File: src/rtl/node_activation_accumulator.sv
// rtl/node_activation_accumulator.sv - sums NUM_TERMS node results onto a bias, applies clipped ReLU, one activation per frame
module node_activation_accumulator #(
  parameter int DATA_W    = 10,
  parameter int NUM_TERMS = 4,
  parameter int ACC_W     = 17
) (
  input  logic                             clk,
  input  logic                             rst_n,
  input  logic                             in_valid,
  output logic                             in_ready,
  input  logic [DATA_W-1:0]                in_data,
  input  logic [DATA_W-1:0]                bias,
  output logic                             out_valid,
  input  logic                             out_ready,
  output logic [DATA_W-1:0]                out_data,
  output logic                             out_clip,
  output logic [$clog2(NUM_TERMS+1)-1:0]   term_cnt
);

  localparam int CNT_W = $clog2(NUM_TERMS + 1);
  localparam logic [CNT_W-1:0] LAST_CNT = CNT_W'(NUM_TERMS - 1);
  localparam logic signed [ACC_W-1:0] OUT_MAX = ACC_W'((1 << (DATA_W - 1)) - 1);

  if (NUM_TERMS < 1 || NUM_TERMS > 64 || ACC_W < DATA_W + $clog2(NUM_TERMS) + 1) begin : g_bad_params
    $error("node_activation_accumulator: illegal NUM_TERMS/ACC_W combination");
  end

  typedef enum logic {
    ACCUM = 1'b0,
    OUT   = 1'b1
  } state_t;

  state_t state;
  state_t next_state;

  logic signed [ACC_W-1:0] acc;
  logic signed [ACC_W-1:0] bias_ext;
  logic signed [ACC_W-1:0] data_ext;
  logic signed [ACC_W-1:0] base;
  logic signed [ACC_W-1:0] sum;
  logic                    sum_neg;
  logic                    sum_over;
  logic [DATA_W-1:0]       sat_data;
  logic                    accept;
  logic                    last_term;

  assign accept    = in_valid & in_ready;
  assign last_term = (term_cnt == LAST_CNT);

  // Bias only enters on the first term, so mid-frame bias changes are ignored.
  always_comb begin
    bias_ext = {{(ACC_W - DATA_W){bias[DATA_W-1]}}, bias};
    data_ext = {{(ACC_W - DATA_W){in_data[DATA_W-1]}}, in_data};
    base     = (term_cnt == '0) ? bias_ext : acc;
    sum      = base + data_ext;
  end

  always_comb begin
    sum_neg  = sum[ACC_W-1];
    sum_over = (sum > OUT_MAX);
    if (sum_neg) begin
      sat_data = '0;
    end else if (sum_over) begin
      sat_data = OUT_MAX[DATA_W-1:0];
    end else begin
      sat_data = sum[DATA_W-1:0];
    end
  end

  always_ff @(posedge clk) begin
    if (!rst_n) begin
      state <= ACCUM;
    end else begin
      state <= next_state;
    end
  end

  always_comb begin
    next_state = state;
    in_ready   = 1'b0;
    out_valid  = 1'b0;
    case (state)
      ACCUM: begin
        in_ready = 1'b1;
        if (in_valid && last_term) begin
          next_state = OUT;
        end
      end
      OUT: begin
        out_valid = 1'b1;
        if (out_ready) begin
          next_state = ACCUM;
        end
      end
      default: next_state = ACCUM;
    endcase
  end

  // out_data/out_clip only load on frame completion, so they hold through OUT and after the handshake.
  always_ff @(posedge clk) begin
    if (!rst_n) begin
      acc      <= '0;
      term_cnt <= '0;
      out_data <= '0;
      out_clip <= 1'b0;
    end else if (accept) begin
      acc <= sum;
      if (last_term) begin
        term_cnt <= '0;
        out_data <= sat_data;
        out_clip <= sum_over;
      end else begin
        term_cnt <= term_cnt + CNT_W'(1);
      end
    end
  end

endmodule

File: config.mk
export PLATFORM = ihp-sg13g2
export DESIGN_NAME = node_activation_accumulator
export DESIGN_NICKNAME = d
export VERILOG_FILES = /design/src/rtl/node_activation_accumulator.sv
export SDC_FILE = /design/constraint.sdc
export NUM_CORES = 1
export LEC_CHECK = 0
export ABC_AREA = 1
export ABC_CLOCK_PERIOD_IN_PS = 3030
export BUFFER_PORTS_ARGS = -buffer_cell sg13g2_buf_4
export CAP_MARGIN = 30
export CORE_MARGIN = 20
export CORE_UTILIZATION = 58
export CTS_CLUSTER_SIZE = 4
export DETAILED_ROUTE_END_ITERATION = 7
export GPL_ROUTABILITY_DRIVEN = 0
export GPL_TIMING_DRIVEN = 1
export PLACE_DENSITY = 0.86
export SLEW_MARGIN = 40
export SYNTH_ARGS = -nofsm -noshare
export SYNTH_HDL_FRONTEND = slang
export SYNTH_SLANG_ARGS = --single-unit
export TNS_END_PERCENT = 10
File: constraint.sdc
create_clock -name clk -period 3.03 [get_ports clk]
set_input_delay 0.606 -clock clk [delete_from_list [all_inputs] [get_ports clk]]
set_output_delay 0.606 -clock clk [all_outputs]
set_load 0.03 [all_outputs]
==> Yosys cells after proc, flatten, opt, wreduce, memory -nomap -nowiden <==
Cells that the tools add are included.
{ "totals": {"output_inout_bits": 16, "regBits": 32, "word_cells": 23} }
{ "op_classes": {"n_mux": 9, "bitwise_logic": 2, "n_reduce_logical": 3, "n_eq_ne": 1, "add_sub_neg": 2, "order_cmp": 1} }
{ "ops": {"columns": ["op", "n"], "rows": [
  ["2-to-1 mux 10 bit", 2],
  ["adder 17 x 10 -> 17 bit", 1],
  ["greater-than comparator 17 x 10 -> 1 bit, second input constant", 1],
  ["2-to-1 mux 17 bit", 1],
  ["2-to-1 mux 1 bit", 4],
  ["adder 3 x 1 -> 3 bit, second input constant", 1],
  ["equality test 3 x 2 -> 1 bit, second input constant", 1],
  ["zero test 3 bit", 1],
  ["2-to-1 mux 3 bit", 1],
  ["case mux 1 bit (2 select lines)", 1],
  ["AND reduction 2 bit", 1],
  ["bitwise AND 1 bit", 1],
  ["logical AND 1 bit", 1],
  ["inverter 1 bit", 1]
]} }

==> Logic depth before layout (Yosys ltp) <==
Gate-level depths: netlist of run 1.
{ "depth": {"depth_word": 6, "mapped_depth": 28, "depth_no_buf": 27} }

==> Worst setup path after synthesis of run 1 <==
No wires, ideal clock.
{ "synth_path": {"path_kind": "input to register", "startpoint": "input port bias[0]", "endpoint": "register out_data[1]", "setup_slack_ps": 590, "t_arrival_ps": 2322, "cell_stages": 25, "path_cell_list": "inv_1 nand3_1 nand3_1 o21ai_1 nand2_1 nand2_2 nand2_2 nand2_2 nand3_1 nand2_2 nand2_2 nand2_2 nand3_1 nand2_1 nand4_1 nand2_1 nand3_1 nand2_1 nand3_1 nand3_1 nand3_1 buf_8 nor2b_2 nor2b_2 nor2b_2"} }
{ "synth_between": {"elab_chain_len": 5} }
{ "synth_lines": {"columns": ["item", "line_no", "source"], "rows": [
  ["start: declaration", "12", "input logic [DATA_W-1:0] bias,"],
  ["2-to-1 mux 17 bit (*)", "54", "base = (term_cnt == '0) ? bias_ext : acc;"],
  ["adder 17 x 10 -> 17 bit (*)", "55", "sum = base + data_ext;"],
  ["greater-than comparator 17 x 10 -> 1 bit", "60", "sum_over = (sum > OUT_MAX);"],
  ["2-to-1 mux 10 bit", "63", "end else if (sum_over) begin"],
  ["2-to-1 mux 10 bit (*)", "61", "if (sum_neg) begin"],
  ["end signal: assignment", "110", "out_data <= sat_data;"],
  ["end: declaration", "15", "output logic [DATA_W-1:0] out_data,"]
]} }
Mark *: on every way between the ends. The rest lies on a longest branch, timed or not.
A chain may end at the register's enable or synchronous reset.

==> Final worst setup path of run 1 <==
{ "layout_path": {"startpoint": "register term_cnt[0]", "endpoint": "register out_data[3]"} }
{ "layout_between": {"elab_chain_len": 6, "elab_cells_between_ends": 8, "classes_between": "1 x add/sub; 1 x order compare; 1 x eq/ne; 3 x mux; 2 x reduce/logical"} }
{ "layout_lines": {"columns": ["item", "line_no", "source"], "rows": [
  ["start: declaration", "17", "output logic [$clog2(NUM_TERMS+1)-1:0] term_cnt"],
  ["start signal: assignment", "113", "term_cnt <= term_cnt + CNT_W'(1);"],
  ["zero test 3 bit", "54", null],
  ["2-to-1 mux 17 bit", "54", null],
  ["adder 17 x 10 -> 17 bit", "55", null],
  ["greater-than comparator 17 x 10 -> 1 bit", "60", null],
  ["2-to-1 mux 10 bit", "63", null],
  ["2-to-1 mux 10 bit", "61", null]
]} }
Parallel ways exist; a longest one is shown, timed or not.

==> results of run 1 <==
==> placed cells by master (no fill, tap or decap), drive strengths merged <==
cell / n
nor2: 23
dfrbpq: 31
a21o: 6
o21ai: 28
xor2: 3
tiehi: 31
nand4: 2
nor2b: 33
nor3: 3
inv: 33
tielo: 1
nand3: 29
a21oi: 26
nand2: 58
nand2b: 16
xnor2: 13
buf: 65
==> flip-flops by register name, summed over array words and instances (netlist names) <==
register	cells
acc	17
out_clip	1
out_data	9
state	1
term_cnt	3
==> synthesized netlist by cell type <==
cell type and n:
nand2_2 8, a21oi_1 26, nand2_1 50, xnor2_1 13, buf_2 1, o21ai_1 28, buf_8 1, buf_1 11
nor2b_2 27, inv_1 32, nor3_1 3, nor2_1 22, nor2_2 1, nand2b_1 16, xor2_1 3, tiehi 1
dfrbpq_1 31, tielo 1, nand3_1 29, a21o_1 6, buf_4 1, nand4_1 2, nor2b_1 6
==> worst max-delay path by stage <==
| stage | from | end | slack (ps) |
|---|---|---|---|
| after floorplan | bias[0] | out_data[1]$_SDFFE_PN0P_ | 590 |
| after global placement | bias[0] | out_data[4]$_SDFFE_PN0P_ | 220 |
| after detailed placement | bias[0] | out_data[3]$_SDFFE_PN0P_ | 90 |
| after CTS | term_cnt[0]$_SDFFE_PN0P_ | out_data[3]$_SDFFE_PN0P_ | 300 |
| after global routing | term_cnt[0]$_SDFFE_PN0P_ | out_data[3]$_SDFFE_PN0P_ | 20 |
| final | term_cnt[0]$_SDFFE_PN0P_ | out_data[3]$_SDFFE_PN0P_ | 350 |
==> logic make-up after synthesis <==
| logic type | synth area share |
|---|---|
| XOR/XNOR | 0.0565 |
| AO/OA/AOI/OAI | 0.138 |
| buffers and inverters | 0.0733 |
| other | 0.00353 |
| AND/OR/NAND/NOR | 0.359 |
| flip-flops | 0.370 |
==> metrics by stage <==
step / power (mW) / hold WS (ps) / setup slack [ps] / instance area, sq um
floorplan: 0.802 / 306 / 590 / 4330
global placement: 0.860 / 299 / 224 / 4860
detailed placement: 0.868 / 304 / 88.2 / 4860
CTS: 1.08 / 317 / 303 / 5000
global route: 1.13 / 333 / 17.1 / 5020
finish: 1.08 / 316 / 354 / 5020
==> worst reg2reg max path, stage by stage (launching register included) <==
cell      delay, ps
dfrbpq_1        210
nor2_2          110
nand2_2         140
buf_1           150
buf_1           130
o21ai_1         120
nor2_1           70
inv_1            60
nand2_1          50
inv_1            50
nand3_1         100
nand2_1          60
nand3_1          90
nand2_1          70
nand4_1         110
nand2_1          80
nand3_1         100
nand3_1          60
nand2_1         100
nor2_1           80
nor2b_1         150
buf_1           170
nand3_1         110
nor2b_2         110
nor2b_2          60
nor2b_2          30
==> repair_timing <==
| action | in CTS | in global routing |
|---|---|---|
| setup buffers | 0 | 3 |
| hold endpoints to repair | 0 | 0 |
| hold buffers | 0 | 0 |
| endpoints found under the setup margin | 0 | 7 |
==> metal layers <==
layer | share of wire | up-vias | track usage | wire length [microns]
Metal5 | 0 | - | 0 | 0
Metal4 | 0.030 | 0 | 0.00121 | 230
Metal3 | 0.41 | 46 | 0.107 | 3100
Metal2 | 0.56 | 913 | 0.190 | 4290
Metal1 | - | 1176 | - | -
==> report_power, final <==
group          switching [mW]  total (mW)  internal, mW
clock network          0.0997       0.209         0.109
registers              0.0107       0.601         0.590
logic                   0.157       0.265         0.108
total                   0.267        1.08         0.807
==> layout make-up <==
class / count / area [sq um]
Timing Repair Buffer: 56 / 682
Clock buffer: 9 / 131
Sequential cell: 31 / 1520
Multi-Input combinational cell: 240 / 2270
Inverter: 32 / 174
Clock inverter: 1 / 5.44
Tie cell: 32 / 232
Fill cell: 337 / 1610
==> results_dict.tcl, run 1 <==
set metrics [dict create \
    rows 21 \
    min-delay-start "out_clip$_SDFFE_PN0P_" \
    relSlewSlack 0.922 \
    synthCells 319 \
    dieArea_sq_mm 0.0154 \
    cp-start-kind "flip-flop" \
    dr.pass1.iters 4 \
    finalWirelength_microns 7620 \
    core_area_sq_mm 0.00663 \
    ant_nets 0 \
    ys_types 23 \
    path_depth 25 \
    grt_pass1_vias 2091 \
    cts_buffers 9 \
    netlist_top_cells_area "dfrbpq_1 (37%), nand2_1 (8.8%), nor2b_2 (8.3%)" \
    hold_violations 0 \
    portBuffers 38 \
    num_vias 2135 \
    period_needed_ps 2680 \
    rsz0062_at_grt "no" \
    antenna_found_initial 0 \
    fmax_ghz 0.374 \
    hold_depth 2 \
    cts.repair.resized 0 \
    final_util 0.757 \
    insertion_delay_ps 220 \
    fin_cells 401 \
    area_delta_synth_final_pct 22.1 \
    setup_tns_ps 0 \
    slowest_delay_ps 210 \
    reg2reg_slack_ps 350 \
    diodes 0 \
    synth_top_area_share 0.370 \
    remaining_drc_errors 0 \
    hp-class "reg2reg" \
    dp_hpwl_microns 6110 \
    tapCellCount 0 \
    rr_startpoint "term_cnt[0]$_SDFFE_PN0P_" \
    drt_iter0_markers 112 \
    holdPathEnd "out_clip$_SDFFE_PN0P_" \
    crit_family "simple AND/OR/NAND/NOR gates" \
    ys_warn_count 1 \
    worstPathRequired_ps 3140 \
    ys_ff_latch 31 \
    viasPerCell 5.32 \
    cts_root_buf "buf_4" \
    p_leak_nw 127 \
    status "finished, final reports clean" \
    cts_buffer_depth 2 \
    setup_viol 0 \
    wl_per_cell_microns 19.0 \
    ir_drop_mv 3.45 \
    grt_pass1_wl_microns 12600 \
    cts_tree "done" \
    die_w_microns 124 \
    yosysSeqAreaShare 0.370 \
    final-max-slew-violation-count 0 \
    post-route-period-util 0.883 \
    cp-end-kind "flip-flop" \
    powerDensity_mw_per_mm2 214 \
    cp_max_fo 8 \
    grt_overflow 0 \
    final_nets 426 \
    path_class "reg2reg" \
    critPathBufInv 5 \
    r2r_end "out_data[3]$_SDFFE_PN0P_" \
    placedCellCount 388 \
    clock_sinks 31 \
    drv_cap 0 \
    avgSynthCellArea_sq_um 12.9 \
    drv_fanout 0 \
    tightest_slew_ps 196 \
    path_clk_slew_ps 40 \
    track_usage 0.0718 \
    grt_max_degree 9 \
    io_pins 40 \
    die_h_microns 124 \
    cts_max_level 3 \
    fin_skew_ps 4.67 \
    drive_gt1_frac 0.207 \
    initial_core_util 0.620 \
    worstPathArrival_ps 2790 \
    cp_slowest_cell "dfrbpq_1" \
    synth_area_leader_cell "dfrbpq_1" \
    synth_area_sq_mm 0.00411 \
    r2r_cells 25 \
]
No activity file was read; power rests on OpenSTA's default activity.
==> inputs of run 2 (changes only) <==
--- a/config.mk
+++ b/config.mk
@@ -10,12 +10,13 @@
 export BUFFER_PORTS_ARGS = -buffer_cell sg13g2_buf_4
 export CAP_MARGIN = 30
 export CORE_MARGIN = 20
-export CORE_UTILIZATION = 58
+export CORE_UTILIZATION = 37
 export CTS_CLUSTER_SIZE = 4
 export DETAILED_ROUTE_END_ITERATION = 7
 export GPL_ROUTABILITY_DRIVEN = 0
-export GPL_TIMING_DRIVEN = 1
-export PLACE_DENSITY = 0.86
+export GPL_TIMING_DRIVEN = 0
+export PLACE_DENSITY = 0.6
+export RECOVER_POWER = 100
 export SLEW_MARGIN = 40
 export SYNTH_ARGS = -nofsm -noshare
 export SYNTH_HDL_FRONTEND = slang
==> run 2 against run 1 <==
  * Final area is 0.98% lower
  * Clock skew is 2.1 ps higher
  * Largest power group unchanged
  * Flip-flop and latch count stayed put
==> results_dict.tcl, run 2 (synthesis results as in run 1) <==
set metrics [dict create \
    status "finished, final reports clean" \
    insertion_delay_ps 230 \
    dr.pass1.iters 4 \
    drt_iter0_markers 62 \
    remaining_drc_errors 0 \
    final_nets 433 \
    grt_pass1_vias 2179 \
    grt_overflow 0 \
    antenna_found_initial 0 \
    clock_sinks 31 \
    ir_drop_mv 1.46 \
    core_area_sq_mm 0.0107 \
    setup_viol 0 \
    cp-end-kind "flip-flop" \
    layout_commonest_cell "nand2_1" \
    finalWirelength_microns 8000 \
    relSlewSlack 0.910 \
    tightest_slew_ps 225 \
    num_vias 2047 \
    portBuffers 36 \
    cts_buffers 9 \
    crit_top_cell "nand2_1" \
    holdWs_ps 320 \
    hold_violations 0 \
    io_pins 40 \
    viasPerCell 5.02 \
    place_area_sq_mm 0.00494 \
    post-route-period-util 0.922 \
    cp-start-kind "input port" \
    final-max-slew-violation-count 0 \
    path_clk_slew_ps 40 \
    rows 27 \
    cts_buffer_depth 2 \
    cp_max_fo 8 \
    holdBufCountCts 0 \
    cp_slowest_cell "buf_1" \
    slowest_delay_ps 200 \
    dp_hpwl_microns 6590 \
    area_delta_synth_final_pct 20.9 \
    worstPathArrival_ps 2900 \
    p_leak_nw 374 \
    tapCellCount 0 \
    final_cell_mix "nand2_1 (53), buf_1 (37), inv_1 (33)" \
    hp-class "reg2reg" \
    powerDensity_mw_per_mm2 217 \
    fin_cells 408 \
    cts_root_buf "buf_4" \
    diodes 0 \
    ant_nets 0 \
    cts_max_level 3 \
    regMostFlops "acc" \
    grt_max_degree 9 \
    grt_pass1_wl_microns 12900 \
    path_class "in2reg" \
    drv_fanout 0 \
    drive_gt1_frac 0.164 \
    track_usage 0.0542 \
    finalInstanceArea_sq_mm 0.00497 \
    wl_per_cell_microns 19.6 \
    fmax_ghz 0.358 \
    die_h_microns 145 \
    worstPathRequired_ps 3140 \
    placedCellCount 397 \
    drv_cap 0 \
    initial_core_util 0.383 \
    period_needed_ps 2790 \
    dieArea_sq_mm 0.0211 \
    largest_reg_flops 17 \
    die_w_microns 145 \
    cts_tree "done" \
    fin_skew_ps 6.79 \
    largestRegisters "acc: 17 flops, out_data: 9 flops, term_cnt: 3 flops" \
]
-- run 2: area by class of cell --
| cell class | instances | area [sq um] |
|---|---|---|
| buffer | 14 | 125 |
| timing repair buffer | 49 | 519 |
| tie | 32 | 232 |
| clock buffer | 9 | 131 |
| inverter | 32 | 174 |
| sequential | 31 | 1520 |
| clock inverter | 1 | 5.44 |
| multi-input combinational | 240 | 2260 |
| fill | 703 | 5760 |
-- run 2: worst max-delay path, delay by kind of cell --
family	cells	cell delay, ps
AOI/OAI and AO/OA	1	180
buffers and inverters	4	370
and+or+nand+nor	23	1740
-- run 2: metal layers --
| layer | track usage | share of wire | wire [microns] | vias to the layer above |
|---|---|---|---|---|
| Metal1 | - | - | - | 1191 |
| Metal2 | 0.140 | 0.57 | 4580 | 836 |
| Metal3 | 0.0841 | 0.42 | 3350 | 20 |
| Metal4 | 0 | 0.0091 | 73 | 0 |
| Metal5 | 0 | 0 | 0 | - |
-- run 2: repair_timing --
| action | in CTS | in global routing |
|---|---|---|
| gates resized for setup | 0 | 4 |
| setup buffers | 0 | 1 |
| setup endpoints to repair | 0 | 8 |
-- run 2: power by group --
group          total [mW]  internal (mW)  switching [mW]
clock               0.210          0.109           0.101
combinational       0.266          0.110           0.156
sequential          0.601          0.590          0.0108
-- run 2: final timing paths --
kind	startpoint	endpoint	slack, ps	depth (start not counted)
setup / recovery	bias[0]	out_data[4]$_SDFFE_PN0P_	240	28
hold reg to reg	out_clip$_SDFFE_PN0P_	out_clip$_SDFFE_PN0P_	320	2
hold / removal	out_clip$_SDFFE_PN0P_	out_clip$_SDFFE_PN0P_	320	2
setup reg to reg	term_cnt[0]$_SDFFE_PN0P_	out_data[4]$_SDFFE_PN0P_	300	28
-- run 2: stage by stage --
step / total power, mW / util / setup TNS (ps) / setup WS, ps
global placement: 0.865 / 0.452 / 0 / 241
floorplan: 0.802 / - / 0 / 590
global route: 1.14 / 0.463 / -8.27 / -8.27
detailed placement: 0.875 / 0.460 / -0.908 / -0.908
CTS: 1.09 / 0.473 / 0 / 186
finish: 1.08 / 0.463 / 0 / 237
==> inputs of run 3 (changes only) <==
--- a/config.mk
+++ b/config.mk
@@ -9,13 +9,12 @@
 export ABC_CLOCK_PERIOD_IN_PS = 3030
 export BUFFER_PORTS_ARGS = -buffer_cell sg13g2_buf_4
 export CAP_MARGIN = 30
-export CORE_MARGIN = 20
-export CORE_UTILIZATION = 37
+export CORE_UTILIZATION = 54
 export CTS_CLUSTER_SIZE = 4
 export DETAILED_ROUTE_END_ITERATION = 7
 export GPL_ROUTABILITY_DRIVEN = 0
 export GPL_TIMING_DRIVEN = 0
-export PLACE_DENSITY = 0.6
+export PLACE_DENSITY = 0.81
 export RECOVER_POWER = 100
 export SLEW_MARGIN = 40
 export SYNTH_ARGS = -nofsm -noshare
==> run 3 against run 2 <==
  * Largest power group unchanged
  * Critical path type unchanged
  * Worst hold slack barely moved
  * Sequential power barely moved
  * Critical endpoint is now out_data[3]$_SDFFE_PN0P_
  * Final cell count fell by 0.25%
  * Clock skew shrank 0.96 ps
  * Highest routed layer unchanged
==> results_dict.tcl, run 3 (synthesis results as in run 1) <==
set metrics [dict create \
    status "finished, final reports clean" \
    ant_nets 0 \
    setup_tns_ps 0 \
    p_leak_nw 165 \
    final_cell_mix "nand2_1 (54), buf_1 (34), inv_1 (33), dfrbpq_1 (31), tiehi (31)" \
    cts_root_buf "buf_4" \
    cts_tree "done" \
    post-route-period-util 0.905 \
    hold_depth 2 \
    wl_per_cell_microns 19.2 \
    holdPathEnd "state$_SDFF_PN0_" \
    cp_max_fo 8 \
    ir_drop_mv 3.21 \
    grt_max_degree 9 \
    clock_sinks 31 \
    r2r_cells 27 \
    worstPathArrival_ps 2840 \
    die_w_microns 122 \
    fmax_ghz 0.365 \
    insertion_delay_ps 230 \
    drive_gt1_frac 0.147 \
    cts.repair.resized 0 \
    diodes 0 \
    num_vias 2147 \
    largestRegisters "acc: 17 flops, out_data: 9 flops, term_cnt: 3 flops" \
    die_h_microns 122 \
    fin_cells 407 \
    dr.pass1.iters 4 \
    p_total_mw 1.08 \
    drv_cap 0 \
    setup_viol 0 \
    period_needed_ps 2740 \
    grt_overflow 0 \
    grt_pass1_wl_microns 12700 \
    hp-class "reg2reg" \
    portBuffers 36 \
    reg2reg_slack_ps 340 \
    cts_max_level 3 \
    grt_pass1_vias 2202 \
    placedCellCount 397 \
    finalWirelength_microns 7830 \
    rr_startpoint "term_cnt[0]$_SDFFE_PN0P_" \
    cts_buffers 9 \
    layout_commonest_cell "nand2_1" \
    worstPathRequired_ps 3130 \
    cp-end-kind "flip-flop" \
    place_area_sq_mm 0.00494 \
    viasPerCell 5.28 \
    final-max-slew-violation-count 0 \
    min-delay-start "state$_SDFF_PN0_" \
    hold_violations 0 \
    final_nets 432 \
    largest_reg_flops 17 \
    remaining_drc_errors 0 \
    holdBufCountCts 0 \
    cts_buffer_depth 2 \
    fin_skew_ps 5.83 \
    regMostFlops "acc" \
    antenna_found_initial 0 \
    initial_core_util 0.569 \
    io_pins 40 \
    finalInstanceArea_sq_mm 0.00493 \
    cts_setup_buffers 0 \
    fillers 403 \
    dieArea_sq_mm 0.0149 \
    drv_fanout 0 \
    area_delta_synth_final_pct 19.9 \
    tightest_slew_ps 217 \
    dp_hpwl_microns 6420 \
    cp-start-kind "input port" \
    track_usage 0.0771 \
    rsz0062_at_grt "no" \
    relSlewSlack 0.914 \
    path_class "in2reg" \
    tapCellCount 0 \
    powerDensity_mw_per_mm2 218 \
    rows 22 \
    path_clk_slew_ps 40 \
    drt_iter0_markers 166 \
    r2r_end "out_data[3]$_SDFFE_PN0P_" \
    core_area_sq_mm 0.00722 \
    final_util 0.682 \
]
## run 3: changes by cell type in the layout (fill, tap and decap cells not counted), sizes merged
| cell | delta |
|---|---|
| buf | -1 |
## run 3: worst max-delay path, stage by stage
cell	delay (ps)
buf_4	60
inv_1	30
nand3_1	50
nand3_1	150
o21ai_1	170
nand2_1	70
nand2_1	70
nand2_2	60
nand2_2	50
nand3_1	70
nand2_1	70
nand2_1	60
nand2_1	50
nand3_1	90
nand2_1	80
nand4_1	130
nand2_1	80
nand3_1	100
nand2_1	70
nand3_1	110
nand3_1	70
nand3_1	120
buf_8	100
buf_2	100
nor2b_1	110
nor2b_2	50
nor2b_2	50
## run 3: cell type report
class	instances	area (sq um)	area share
clock buffer	9	131	0.0265
clock inverter	1	5.44	0.00110
multi-input combinational	240	2230	0.453
tie	32	232	0.0471
sequential	31	1520	0.308
timing repair buffer	48	508	0.103
buffer	14	127	0.0258
inverter	32	174	0.0354
## run 3: worst max-delay path by stage
stage,end,startpoint
after floorplan,out_data[1]$_SDFFE_PN0P_,bias[0]
after global placement,out_data[3]$_SDFFE_PN0P_,bias[0]
after detailed placement,out_data[3]$_SDFFE_PN0P_,bias[0]
after CTS,out_data[3]$_SDFFE_PN0P_,term_cnt[2]$_SDFFE_PN0P_
after global routing,out_data[3]$_SDFFE_PN0P_,term_cnt[0]$_SDFFE_PN0P_
final,out_data[3]$_SDFFE_PN0P_,bias[0]
## run 3: power by group
group          internal (mW)  switching, mW  total [mW]
registers              0.590         0.0112       0.601
logic                  0.108          0.157       0.265
clock network          0.109          0.100       0.210
total                  0.807          0.269        1.08
## run 3: per-layer routing
layer   GRT usage  vias up  wire length, microns
Metal5          0        -                     0
Metal3      0.112       52                  3120
Metal2      0.206      908                  4470
Metal1          -     1187                     -
Metal4   0.000960        0                   233
## run 3: through the flow
step / hold slack [ps] / setup slack (ps)
floorplan: 306 / 590
global placement: 302 / 258
detailed placement: 321 / 31.8
CTS: 332 / 240
global route: 334 / 21.8
finish: 320 / 289
